==> config.mk <==
export PLATFORM = ihp-sg13g2
export DESIGN_NAME = mem_wb_stage
export DESIGN_NICKNAME = d
export VERILOG_FILES = /design/src/rtl/core_pkg.sv /design/src/rtl/wb_fwd_mux.sv /design/src/rtl/mem_wb_stage.sv
export SDC_FILE = /design/constraint.sdc
export NUM_CORES = 1
export LEC_CHECK = 0
export ABC_AREA = 1
export BUFFER_PORTS_ARGS = -buffer_cell sg13g2_buf_2
export CORE_UTILIZATION = 30
export DETAILED_ROUTE_END_ITERATION = 8
export GPL_TIMING_DRIVEN = 0
export PLACE_DENSITY_LB_ADDON = 0.25
export SLEW_MARGIN = 10
export SYNTH_ARGS = -nofsm -noshare
export SYNTH_HDL_FRONTEND = slang
export SYNTH_SLANG_ARGS = --single-unit
==> constraint.sdc <==
create_clock -name clk -period 2.6 [get_ports clk]
set_input_delay 0.52 -clock clk [delete_from_list [all_inputs] [get_ports clk]]
set_output_delay 0.52 -clock clk [all_outputs]
set_load 0.02 [all_outputs]
==> src/rtl/core_pkg.sv <==
// core_pkg: shared stage-control encoding, write-enable constants and lane slicing helper.
package core_pkg;
  localparam logic WE_ON  = 1'b1;
  localparam logic WE_OFF = 1'b0;
  typedef enum logic [1:0] {OP_CAPTURE, OP_BUBBLE, OP_HOLD} stage_op_e;
  // flush outranks stall; a self stall with a free consumer drains as a bubble
  function automatic stage_op_e stage_op(input logic flush, input logic stall_self, input logic stall_next);
    return flush ? OP_BUBBLE : !stall_self ? OP_CAPTURE : stall_next ? OP_HOLD : OP_BUBBLE;
  endfunction
  function automatic int lane_sl(input int lane, input int w);
    return lane * w;
  endfunction
endpackage

==> src/rtl/wb_fwd_mux.sv <==
// wb_fwd_mux: priority lookup of one register address across the WB write lanes.
module wb_fwd_mux
  import core_pkg::*;
#(
  parameter int DATA_W    = 32,
  parameter int ADDR_W    = 5,
  parameter int NUM_LANES = 2
) (
  input  logic [NUM_LANES-1:0]        we,
  input  logic [NUM_LANES*ADDR_W-1:0] waddr,
  input  logic [NUM_LANES*DATA_W-1:0] wdata,
  input  logic [ADDR_W-1:0]           raddr,
  output logic                        hit,
  output logic [DATA_W-1:0]           data
);
  // ascending scan so the youngest matching lane lands last
  always_comb begin
    hit  = 1'b0;
    data = '0;
    for (int i = 0; i < NUM_LANES; i++)
      if (we[i] && raddr != '0 && waddr[lane_sl(i, ADDR_W) +: ADDR_W] == raddr) begin
        hit  = 1'b1;
        data = wdata[lane_sl(i, DATA_W) +: DATA_W];
      end
  end
endmodule

==> src/rtl/mem_wb_stage.sv <==
// mem_wb_stage: MEM->WB pipeline register with r0/collision filtering, forwarding and retire count.
module mem_wb_stage
  import core_pkg::*;
#(
  parameter int DATA_W    = 32,
  parameter int ADDR_W    = 5,
  parameter int NUM_LANES = 2,
  parameter int HILO_EN   = 1,
  parameter int FWD_PORTS = 2,
  parameter int CNT_W     = 32
) (
  input  logic                        clk,
  input  logic                        rst,
  input  logic                        stall_self,
  input  logic                        stall_next,
  input  logic                        flush,
  input  logic [NUM_LANES-1:0]        mem_we,
  input  logic [NUM_LANES*ADDR_W-1:0] mem_waddr,
  input  logic [NUM_LANES*DATA_W-1:0] mem_wdata,
  input  logic                        mem_hilo_we,
  input  logic [DATA_W-1:0]           mem_hi,
  input  logic [DATA_W-1:0]           mem_lo,
  input  logic [FWD_PORTS*ADDR_W-1:0] fwd_raddr,
  output logic [NUM_LANES-1:0]        wb_we,
  output logic [NUM_LANES*ADDR_W-1:0] wb_waddr,
  output logic [NUM_LANES*DATA_W-1:0] wb_wdata,
  output logic                        wb_hilo_we,
  output logic [DATA_W-1:0]           wb_hi,
  output logic [DATA_W-1:0]           wb_lo,
  output logic [FWD_PORTS-1:0]        fwd_hit,
  output logic [FWD_PORTS*DATA_W-1:0] fwd_data,
  output logic [CNT_W-1:0]            retire_cnt
);
  localparam logic HILO = HILO_EN != 0;
  logic [NUM_LANES-1:0]        we_nz, we_f;
  logic [NUM_LANES*ADDR_W-1:0] cap_addr;
  logic [NUM_LANES*DATA_W-1:0] cap_data;
  logic [CNT_W-1:0]            pop;
  stage_op_e                   op;
  assign op = stage_op(flush, stall_self, stall_next);
  // younger lane wins an address collision; killed lanes are stored as all-zero
  always_comb begin
    we_nz    = '0;
    we_f     = '0;
    cap_addr = '0;
    cap_data = '0;
    pop      = '0;
    for (int i = 0; i < NUM_LANES; i++)
      we_nz[i] = mem_we[i] && mem_waddr[lane_sl(i, ADDR_W) +: ADDR_W] != '0;
    for (int i = 0; i < NUM_LANES; i++) begin
      we_f[i] = we_nz[i];
      for (int j = i + 1; j < NUM_LANES; j++)
        if (we_nz[j] && mem_waddr[lane_sl(j, ADDR_W) +: ADDR_W] == mem_waddr[lane_sl(i, ADDR_W) +: ADDR_W])
          we_f[i] = WE_OFF;
      cap_addr[lane_sl(i, ADDR_W) +: ADDR_W] = we_f[i] ? mem_waddr[lane_sl(i, ADDR_W) +: ADDR_W] : '0;
      cap_data[lane_sl(i, DATA_W) +: DATA_W] = we_f[i] ? mem_wdata[lane_sl(i, DATA_W) +: DATA_W] : '0;
      pop = pop + CNT_W'(we_f[i]);
    end
  end
  always_ff @(posedge clk) begin
    if (rst || op == OP_BUBBLE) begin
      wb_we      <= '0;
      wb_waddr   <= '0;
      wb_wdata   <= '0;
      wb_hilo_we <= WE_OFF;
      wb_hi      <= '0;
      wb_lo      <= '0;
    end else if (op == OP_CAPTURE) begin
      wb_we      <= we_f;
      wb_waddr   <= cap_addr;
      wb_wdata   <= cap_data;
      wb_hilo_we <= HILO ? mem_hilo_we : WE_OFF;
      wb_hi      <= HILO ? mem_hi : '0;
      wb_lo      <= HILO ? mem_lo : '0;
    end
    if (rst) retire_cnt <= '0;
    else if (op == OP_CAPTURE) retire_cnt <= retire_cnt + pop;
  end
  for (genvar p = 0; p < FWD_PORTS; p++) begin : g_fwd
    wb_fwd_mux #(.DATA_W(DATA_W), .ADDR_W(ADDR_W), .NUM_LANES(NUM_LANES)) u_fwd (
      .we    (wb_we),
      .waddr (wb_waddr),
      .wdata (wb_wdata),
      .raddr (fwd_raddr[p*ADDR_W +: ADDR_W]),
      .hit   (fwd_hit[p]),
      .data  (fwd_data[p*DATA_W +: DATA_W])
    );
  end
endmodule

Yosys cells after proc, flatten, opt, wreduce, memory -nomap -nowiden
Cells that the tools add are included.
- bitwise operators: 0
- $add $sub $neg: 2
- magnitude comparators: 0
- multiplexer cells: 16
- divide/modulo/power cells: 0
- shift-type cells: 0
- eq/ne operators: 6
- reduce and logical (&&, ||, !) cells: 17
- multipliers: 0
- operators by type and width (operator ; number):
    2-to-1 mux 32 bit ; 6
    adder 32 x 2 -> 32 bit ; 1
    == test 5 bit ; 5
    nonzero test 5 bit ; 4
    logical AND 1 bit ; 11
    2-to-1 mux 5 bit ; 2
    2-to-1 mux 2 bit ; 3
    2-to-1 mux 1 bit ; 5
    adder 1 x 1 -> 2 bit ; 1
    == test 2 x 1 -> 1 bit, second input constant ; 1
    logical NOT 2 bit ; 1
    logical OR 1 bit ; 1
- register bits: 173
- bits in latches: 0
- output and inout bits: 239
- RAM bits: 0
- ROM bits: 0
- word-level logic and storage cells: 48
- input port bits: 156
- memories: 0

Longest topological paths before layout
Gate-level depths: netlist of the first run.
- depth after elaboration: 6
- depth in mapped cells: 21

Hierarchy
From an unflattened synthesis of the first run, not the netlist that was laid out.
- cell total of the unflattened synthesis: 1053
- area total of the unflattened synthesis: 16045.8 um2
- modules (own cells, without submodules) (module ; cells each ; seq. area each (um2) ; area each (um2) ; instances):
    mem_wb_stage ; 749 ; 8475.1 ; 13277.0 ; 1
    wb_fwd_mux ; 152 ; 0.0 ; 1384.4 ; 2

Worst setup path before layout of the first run
Ideal clock, no wire load.
- path type: input to register
- from: input mem_waddr[5]
- to: register retire_cnt[30]
- stages on the path: 19
- buffers on the path: 0
- data arrival time: 2463 ps
- slack: 18 ps
- path through: or2_1 nor2_2 nor2b_2 nand3_1 nand2_2 nor2_2 a21oi_2 nor3_2 nand4_1 nor3_2 nand4_1 nor3_2 nand3_1 nor3_2 nand3_1 nor3_2 nand2_2 nand2b_2 nor2b_2
- word-level cells in the longest chain between the ends: 6
- elaborated cells between the ends (all ways): 7
- classes of those cells: 2 x add/sub; 1 x eq/ne; 1 x mux; 3 x reduce/logical
- ends and longest elaborated chain (element ; RTL line ; RTL):
    start: declaration ; mem_wb_stage.sv:18 ; input logic [NUM_LANES*ADDR_W-1:0] mem_waddr,
    nonzero test 5 bit ; mem_wb_stage.sv:49 ; we_nz[i] = mem_we[i] && mem_waddr[lane_sl(i, ADDR_W) +: ADDR_W] != '0;
    logical AND 1 bit ; mem_wb_stage.sv:49 ;
    logical AND 1 bit ; mem_wb_stage.sv:53 ; if (we_nz[j] && mem_waddr[lane_sl(j, ADDR_W) +: ADDR_W] == mem_waddr[lane_sl(i, ADDR_W) +: ADDR_W])
    2-to-1 mux 1 bit ; mem_wb_stage.sv:53 ;
    adder 1 x 1 -> 2 bit (*) ; mem_wb_stage.sv:57 ; pop = pop + CNT_W'(we_f[i]);
    adder 32 x 2 -> 32 bit (*) ; mem_wb_stage.sv:77 ; else if (op == OP_CAPTURE) retire_cnt <= retire_cnt + pop;
    end signal: assignment ; mem_wb_stage.sv:77 ;
    end: declaration ; mem_wb_stage.sv:32 ; output logic [CNT_W-1:0] retire_cnt
Mark *: on every way between the ends. The rest lies on a longest branch, timed or not.
A chain may end at the register's enable or synchronous reset.

Worst setup path after layout of the first run
- from: input mem_waddr[2]
- to: register retire_cnt[0]
- word-level cells in the longest chain between the ends: 5
- elaborated cells between the ends (all ways): 7
- classes of those cells: 2 x add/sub; 1 x eq/ne; 1 x mux; 3 x reduce/logical
- ends and longest elaborated chain (element ; RTL line):
    == test 5 bit / nonzero test 5 bit (equally long branches) ; mem_wb_stage.sv:53, mem_wb_stage.sv:49
    logical AND 1 bit (on tied branches) ; mem_wb_stage.sv:53, mem_wb_stage.sv:49
    2-to-1 mux 1 bit (*) ; mem_wb_stage.sv:53
    adder 1 x 1 -> 2 bit (*) ; mem_wb_stage.sv:57
    adder 32 x 2 -> 32 bit (*) ; mem_wb_stage.sv:77
Marks and branches as above.

==> reports/metrics.cfg, run 1 <==
[clock_network]
cts-buffers-inserted=49
cts_htree_levels=5
cts_max_path_buffers=3
cts_tree=done
clock-root-buffer=buf_8
postCtsHoldBufs=0
clock_latency_ps=370
cts_num_sinks=173
path_clk_slew_ps=30

[placement]
pre_cts_ws_ps=-638.4
place_area_sq_mm=0.02084
finalWeightedCongestion=0.5868
portBuffers=393
place_hpwl_mm=41.18
placed_cells=1665

[synth]
synthFlopType=dfrbpq_1
yosysTopAreaCellShare=0.5455
synth_xor_area_frac=0.01215
synth_comb_area_leader=compound AO/OA/AOI/OAI gates
muxShareOfSynthArea=0
synth.distinct_cells=27
synth-seq-cells=173
yosysWarnings=1
synth.area.top_cells=dfrbpq_1, a21oi_1, o21ai_1
syn_area_sq_mm=0.01554
yosys.area.top_type=dfrbpq_1
synth_compound_area_frac=0.1958
synth_cells=1033
synth_area_per_cell_sq_um=15.04
ys_seq_area_frac=0.5455
yosys.area_share.simple=0.1587

[grt]
antenna_found_initial=0
gr-total-overflow=0
grt_max_degree=17
grt_usage=0.09242
grt_pass1_wl_mm=72.06
grt_pass1_vias=9573

[cells_and_area]
layout-drive-gt1-share=0.2692
fin_cells=1783
multi_input_area_sq_mm=0.005732
utilization=0.4535
fillers=3197
layout.nets=1928
regArea_sq_mm=0.008477
layout_commonest_cell=buf_2
n_antenna_cell=0
final_area_sq_mm=0.02296
area_delta_synth_final_pct=47.78
layout_common_cells=buf_2, buf_1, tiehi

[timing]
fin_crit_sh=1.039
clock_skew_ps=4.994
maxSlewViolCount=0
fmax_ghz=0.3703
hold_violations=0
relSlewSlack=0.8733
final.min_clock_period_ps=2700
rsz0062_at_grt=true
finalSetupViolCount=1
drv_fanout=1
worstMarginPinSlew_ps=317.8
setup_slack_ps=-100.3

[floorplan]
ios=395
die_w_um=262.6
core-area_sq_mm=0.05063
die-area_sq_mm=0.06895
die_h_um=262.6
n_tap_cell=0
start_util=0.3069
rows=59

[routing]
drt_iter0_drc=504
wl_metal3_mm=24.47
metal4_length_mm=1.150
wl_metal2_mm=24.88
first_pass_iters=5
drc_errors=0
wl_per_cell_um=28.39
drt_wl_total_mm=50.63
drtAntennaViolNets=0
dr.max_layer_used=Metal5
vias_per_cell=5.225
vias=9316

[critical_path]
cpPeakStageDelay_ps=100
startpoint_type=input port
cp_data_required_time_ps=2850
criticalPathCategory=in -> reg
crit_arrival_ps=2950
cp_max_fo=3
crit_top_cell=buf_1
slowest_stage=nand3_1
worst_setup_path_end_kind=register

[worst_hold_path]
hp-class=reg -> reg

[power]
combPwrFrac=0.055
p_leak_nw=1833
ir_drop_mv=15.80
swShare=0.1719
power_switching_mw=1.171
seqPwrFrac=0.539
internal_power_mw=5.642
pwr-share-clk=0.406
pwr_density_cell_mw_per_mm2=296.8

[job]
drv_cap=0

[outcome]
status=complete, but fails checks
violations=fanout limit, setup timing

## final cells by class
class / instances / share of cell area
sequential: 173 / 0.3692
multi-input combinational: 637 / 0.2496
timing repair buffer: 516 / 0.1984
clock buffer: 49 / 0.06550
tie: 173 / 0.05468
inverter: 149 / 0.03556
buffer: 73 / 0.02402
clock inverter: 13 / 0.003082
## metal layers
metal	GRT usage	vias up
Metal4	0.0005630	4
Metal1	-	4889
Metal3	0.1621	195
Metal5	0	-
Metal2	0.2112	4228
## per-stage QoR
stage               TNS [ps]  power, mW  hold WS [ps]
global placement       -3261      4.029         293.0
finish                -100.3      6.815         303.7
floorplan                  0      3.863         342.3
CTS                   -7.238      6.844         280.5
global route          -619.5      7.033         276.3
detailed placement     -4416      4.055         301.7
## critical path, delay by kind of cell
family                    cells  cell delay (ps)
AOI/OAI and AO/OA             1               70
xor gates and xnor gates      2              190
buffers and inverters        26             1720
and+or+nand+nor               6              430
## final timing paths
| path | from | endpoint | slack, ps | depth (start not counted) |
|---|---|---|---|---|
| setup reg to reg | retire_cnt[0] | retire_cnt[0] | 250 | 30 |
| setup / recovery | mem_waddr[2] | retire_cnt[0] | -100 | 35 |
| hold / removal | retire_cnt[31] | retire_cnt[31] | 300 | 2 |
| hold reg to reg | retire_cnt[31] | retire_cnt[31] | 300 | 2 |
## flip-flops by register name, indices dropped and copies added (netlist names)
name        cells
retire_cnt     32
wb_hi          32
wb_hilo_we      1
wb_lo          32
wb_waddr       10
wb_wdata       64
wb_we           2
## what timing repair did
item	4_1_cts	5_1_grt
pin swaps	1	17
resized for setup	2	23
setup buffers	3	53
endpoints found under the setup margin	12	59
## cell usage after synthesis, types with 6 or more instances
master / instances
o21ai_1: 105
nor2b_1: 7
dfrbpq_1: 173
nor4_1: 6
inv_1: 149
a21oi_1: 141
xor2_1: 7
nand3_1: 13
nand2_1: 98
nor3_1: 35
buf_1: 72
nand4_1: 12
a22oi_1: 72
xnor2_1: 6
nor2_1: 115
## kinds of logic (layout without fill, tap and decap cells)
kind of cell,count (synthesis),count (layout)
simple gates,304,304
flops,173,173
other cells,1,173
xor+xnor,13,13
compound gates,320,320
buf+inv,222,800
## power by group through the flow
| stage | Combinational (mW) | Clock, mW | Sequential (mW) |
|---|---|---|---|
| 4_1_cts | 0.352 | 2.82 | 3.67 |
| 2_1_floorplan | 0.141 | 0 | 3.72 |
| 5_1_grt | 0.414 | 2.95 | 3.67 |
| 6_report | 0.373 | 2.77 | 3.67 |
| 3_3_place_gp | 0.326 | 0 | 3.70 |
| 3_5_place_dp | 0.351 | 0 | 3.70 |
Note: power is estimated with default switching activity, not from simulation.
==> run 2: changes to the inputs <==
- GPL_TIMING_DRIVEN: 0 -> default
- clock period: 2.6 -> 2.49 ns (I/O delays scaled with it)
==> reports/metrics.cfg, run 2 (synthesis results as in run 1) <==
[outcome]
status=complete, but fails checks
violations=fanout limit

[clock_network]
clock_latency_ps=380
cts_htree_levels=5
cts_max_path_buffers=3
cts_num_sinks=173
clock-root-buffer=buf_8
cts-buffers-inserted=49
path_clk_slew_ps=30
postCtsHoldBufs=0
cts_tree=done

[cells_and_area]
fillers=3190
utilization=0.4442
layout-drive-gt1-share=0.2720
layout_common_cells=buf_2, dfrbpq_1, tiehi
n_antenna_cell=0
layout_commonest_cell=buf_2
area_delta_synth_final_pct=44.76
largest_register_ffs=64
largest-register=wb_wdata
layout.nets=1880
fin_cells=1735

[routing]
wl_metal2_mm=22.27
vias_per_cell=5.168
drt_iter0_drc=358
metal4_length_um=892
drtAntennaViolNets=0
drc_errors=0
wl_metal3_mm=23.50
first_pass_iters=4
wl_per_cell_um=26.89
vias=8966
drt_wl_total_mm=46.66

[placement]
placed_cells=1672
finalWeightedCongestion=0.5883
place_hpwl_mm=38.52
portBuffers=394

[power]
seqPwrFrac=0.543
pwr_density_cell_mw_per_mm2=314.2
ir_drop_mv=3.626
p_leak_nw=1863
swShare=0.1683
power_mw=7.067
internal_power_mw=5.875
power_switching_mw=1.190
pwr-share-clk=0.407
combPwrFrac=0.050

[critical_path]
critPathBufInv=5
worst_setup_path_end_kind=output port
startpoint_type=register
startpoint=wb_waddr[5]
crit_chain=inv_1, o21ai_1, nor4_1, nand4_1, buf_2, buf_1, buf_1, o21ai_1, a21oi_1, buf_2
cp_num_cells=10
ff2ff_path_depth=14
criticalPathCategory=reg -> out
cpPeakStageDelay_ps=220
slowest_stage=dfrbpq_1
cp_data_required_time_ps=1990
crit_family=buffers and inverters
regToRegStartpoint=retire_cnt[2]
crit_arrival_ps=1820
cp_max_fo=8
worst-r2r-setup-slack_ps=500
r2r_end=retire_cnt[30]
crit_end=fwd_data[14]

[timing]
clock_skew_ps=16.50
relSlewSlack=0.8979
drv_fanout=1
hold_violations=0
final.min_clock_period_ps=2317
rsz0062_at_grt=false
finalSetupViolCount=0
worstMarginPinSlew_ps=255.9
fmax_ghz=0.4316
maxSlewViolCount=0
fin_crit_sh=0.9306

[worst_hold_path]
hp-class=in -> reg

[floorplan]
core-area_sq_mm=0.05063
n_tap_cell=0
rows=59
die_w_um=262.6
die-area_sq_mm=0.06895
start_util=0.3069
die_h_um=262.6
ios=395

[grt]
grt_max_degree=17
grt_usage=0.08664
grt_pass1_wl_mm=68.19
grt_pass1_vias=9479
antenna_found_initial=0
gr-total-overflow=0

[job]
drv_cap=0

-- run 2: cell types whose count changed in the layout (fill, tap and decap cells not counted), sizes merged --
cell and delta:
buf -48
-- run 2: what timing repair did --
action,4_1_cts,5_1_grt
setup buffers,0,1
endpoints found under the setup margin,0,12
resized for setup,0,3
-- run 2: worst min path at each step --
| stage | from | end | slack, ps | cells after the start |
|---|---|---|---|---|
| 5_1_grt | mem_lo[8] | wb_lo[8] | 250 | 3 |
| 2_1_floorplan | retire_cnt[31] | retire_cnt[31] | 340 | 2 |
| 6_report | mem_hi[4] | wb_hi[4] | 290 | 3 |
| 3_5_place_dp | retire_cnt[31] | retire_cnt[31] | 310 | 2 |
| 3_3_place_gp | retire_cnt[31] | retire_cnt[31] | 290 | 2 |
| 4_1_cts | mem_hi[4] | wb_hi[4] | 250 | 3 |
-- run 2: area by class of cell --
cell class              instances  area (sq um)  share of cell area
flip-flops and latches        173          8475              0.3768
multi-input cells             637          5703              0.2535
inverters                     149         812.9             0.03614
clock inverters                13         70.76            0.003146
clock buffers                  49          1504             0.06687
tie cells                     173          1256             0.05582
repair buffers                541          4672              0.2077
-- run 2: worst register-to-register path, stage delays in order, from the launching register on --
cell and delay (ps):
dfrbpq_1 220, nand4_1 180, nor3_2 160, nand4_1 130
buf_1 110, nor3_2 80, nand4_1 140, nor3_2 110
nand3_1 130, nor3_2 100, nand3_1 130, nor3_2 150
nand2_2 90, nand2b_2 40, nor2b_2 90
-- run 2: power by group through the flow --
stage | clock network, mW | registers, mW | logic [mW]
floorplan | 0 | 3.89 | 0.147
finish | 2.88 | 3.84 | 0.355
global route | 3.07 | 3.84 | 0.395
global placement | 0 | 3.87 | 0.347
CTS | 2.94 | 3.84 | 0.353
detailed placement | 0 | 3.87 | 0.351
-- run 2: per-stage QoR --
stage	hold WS [ps]	area, sq um	setup slack (ps)	TNS [ps]
global route	251.6	22490	14.54	0
CTS	251.0	22480	38.16	0
detailed placement	305.9	20900	-196.5	-884.1
global placement	292.4	20900	-85.62	-331.5
finish	287.9	22490	172.9	0
floorplan	342.3	16790	-69.79	-90.28
-- run 2: per-layer routing --
layer   part of all wire  global-route usage  vias up
Metal5                 0                   0        -
Metal1                 -                   -     4791
Metal4             0.019           0.0007506        0
Metal3              0.50              0.1576      133
Metal2              0.48              0.1907     4042
==> run 3: changes to the inputs <==
- BUFFER_PORTS_ARGS: -buffer_cell sg13g2_buf_2 -> default
- DONT_BUFFER_PORTS: default -> 1
- MAX_ROUTING_LAYER: default -> Metal4
==> reports/metrics.cfg, run 3 (synthesis results as in run 1) <==
[outcome]
status=complete, but fails checks
violations=fanout limit

[grt]
grt_usage=0.1113
grt_pass1_wl_mm=62.32
gr-total-overflow=0
grt_max_degree=30
antenna_found_initial=0
grt_pass1_vias=8028

[routing]
drt_iter0_drc=347
wl_metal2_mm=20.71
drtAntennaViolNets=0
wl_metal3_mm=21.87
wl_per_cell_um=31.50
vias_per_cell=5.668
metal4_length_um=794
first_pass_iters=4
drc_errors=0
drt_wl_total_mm=43.37
vias=7805

[cells_and_area]
layout-drive-gt1-share=0.1075
layout.nets=1522
area_delta_synth_final_pct=24.44
fin_cells=1377
largest-register=wb_wdata
layout_commonest_cell=tiehi
layout_common_cells=tiehi, dfrbpq_1, inv_1
largest_register_ffs=64
n_antenna_cell=0

[timing]
worstMarginPinSlew_ps=566.3
drv_fanout=1
final.min_clock_period_ps=2355
fmax_ghz=0.4246
rsz0062_at_grt=false
fin_hold_ws_ps=190.4
finalSetupViolCount=0
hold_violations=0
maxSlewViolCount=0
fin_tns_setup_ps=0
fin_crit_sh=0.9459
relSlewSlack=0.7741
clock_skew_ps=6.743

[power]
ir_drop_mv=7.705
pwr-share-clk=0.414
power_switching_mw=1.148
internal_power_mw=5.792
power_mw=6.943
seqPwrFrac=0.557
pwr_density_cell_mw_per_mm2=359.1
swShare=0.1654
p_leak_nw=2029
combPwrFrac=0.028

[worst_hold_path]
hold_path_depth=1
min_from=rst
hp-class=in -> reg
holdPathEnd=retire_cnt[28]

[critical_path]
worst_setup_path_end_kind=output port
worst-r2r-setup-slack_ps=460
r2r_end=retire_cnt[29]
crit_arrival_ps=1860
cp_max_fo=8
ff2ff_path_depth=16
startpoint_type=register
criticalPathCategory=reg -> out
regToRegStartpoint=retire_cnt[0]
cp_data_required_time_ps=1990

[floorplan]
die-area_sq_mm=0.06895
die_w_um=262.6
core-area_sq_mm=0.05063
die_h_um=262.6
rows=59
n_tap_cell=0
ios=395
start_util=0.3069

[placement]
finalWeightedCongestion=0.7240
portBuffers=0
placed_cells=1315
place_hpwl_mm=35.85

[clock_network]
cts_max_path_buffers=3
path_clk_slew_ps=30
cts_tree=done
clock-root-buffer=buf_8
clock_latency_ps=370
cts-buffers-inserted=49
post-cts-setup-buffers=0
cts_num_sinks=173
postCtsHoldBufs=0
cts_htree_levels=5

[job]
drv_cap=0

## run 3: cell types whose count changed in the layout (fill, tap and decap cells not counted)
cell | previous run | this run
dfrbpq_1 | 173 | 163
buf_1 | 136 | 111
dfrbpq_2 | 0 | 10
buf_8 | 33 | 35
buf_2 | 403 | 68
inv_2 | 1 | 0
inv_1 | 161 | 162
## run 3: timing repair
action	CTS	global route
cloned	0	0
gates resized for setup	3	16
pin swaps	0	1
endpoints found under the setup margin	23	41
## run 3: worst max-delay path by stage
stage | from | slack, ps | cells past startpoint | endpoint
after floorplan | mem_waddr[5] | -70 | 19 | retire_cnt[30]
after global placement | mem_waddr[5] | 2 | 20 | retire_cnt[29]
after detailed placement | mem_waddr[5] | -20 | 20 | retire_cnt[29]
after CTS | wb_we[1] | 30 | 9 | fwd_data[8]
after global routing | wb_waddr[7] | 3 | 9 | fwd_data[1]
final | wb_waddr[7] | 130 | 10 | fwd_data[23]
## run 3: final cells by class
cell class / count / area (sq um)
Clock inverter: 13 / 70.76
Inverter: 149 / 811.0
Clock buffer: 49 / 1504
Sequential cell: 173 / 8493
Fill cell: 3266 / 31300
Timing Repair Buffer: 183 / 1499
Multi-Input combinational cell: 637 / 5703
Tie cell: 173 / 1256
## run 3: metal layers
layer	global-route usage	share of wire	up-vias
Metal1	-	-	4066
Metal2	0.1795	0.48	3631
Metal3	0.1450	0.50	108
Metal4	0.0004379	0.018	0
Metal5	-	0	-
## run 3: stage by stage
step	util	setup WS, ps	cell area, sq um
floorplan	-	-69.79	16790
global placement	0.3501	1.718	17720
detailed placement	0.3501	-23.00	17720
CTS	0.3813	32.21	19310
global route	0.3819	2.630	19340
finish	0.3819	134.7	19340
## run 3: worst max-delay path, stage by stage (launching register included)
cell      delay, ps
dfrbpq_2        250
xor2_1          120
nor4_1          170
nand4_1         210
o21ai_1         110
buf_8           130
buf_2           110
buf_2           120
o21ai_1          60
a21oi_1          80
buf_2           120
## run 3: power by group through the flow
stage               logic, mW  registers [mW]  clock network [mW]
floorplan               0.147            3.89                   0
global placement        0.190            3.90                   0
detailed placement      0.193            3.90                   0
CTS                     0.194            3.87                2.94
global route            0.227            3.87                3.08
finish                  0.196            3.87                2.88
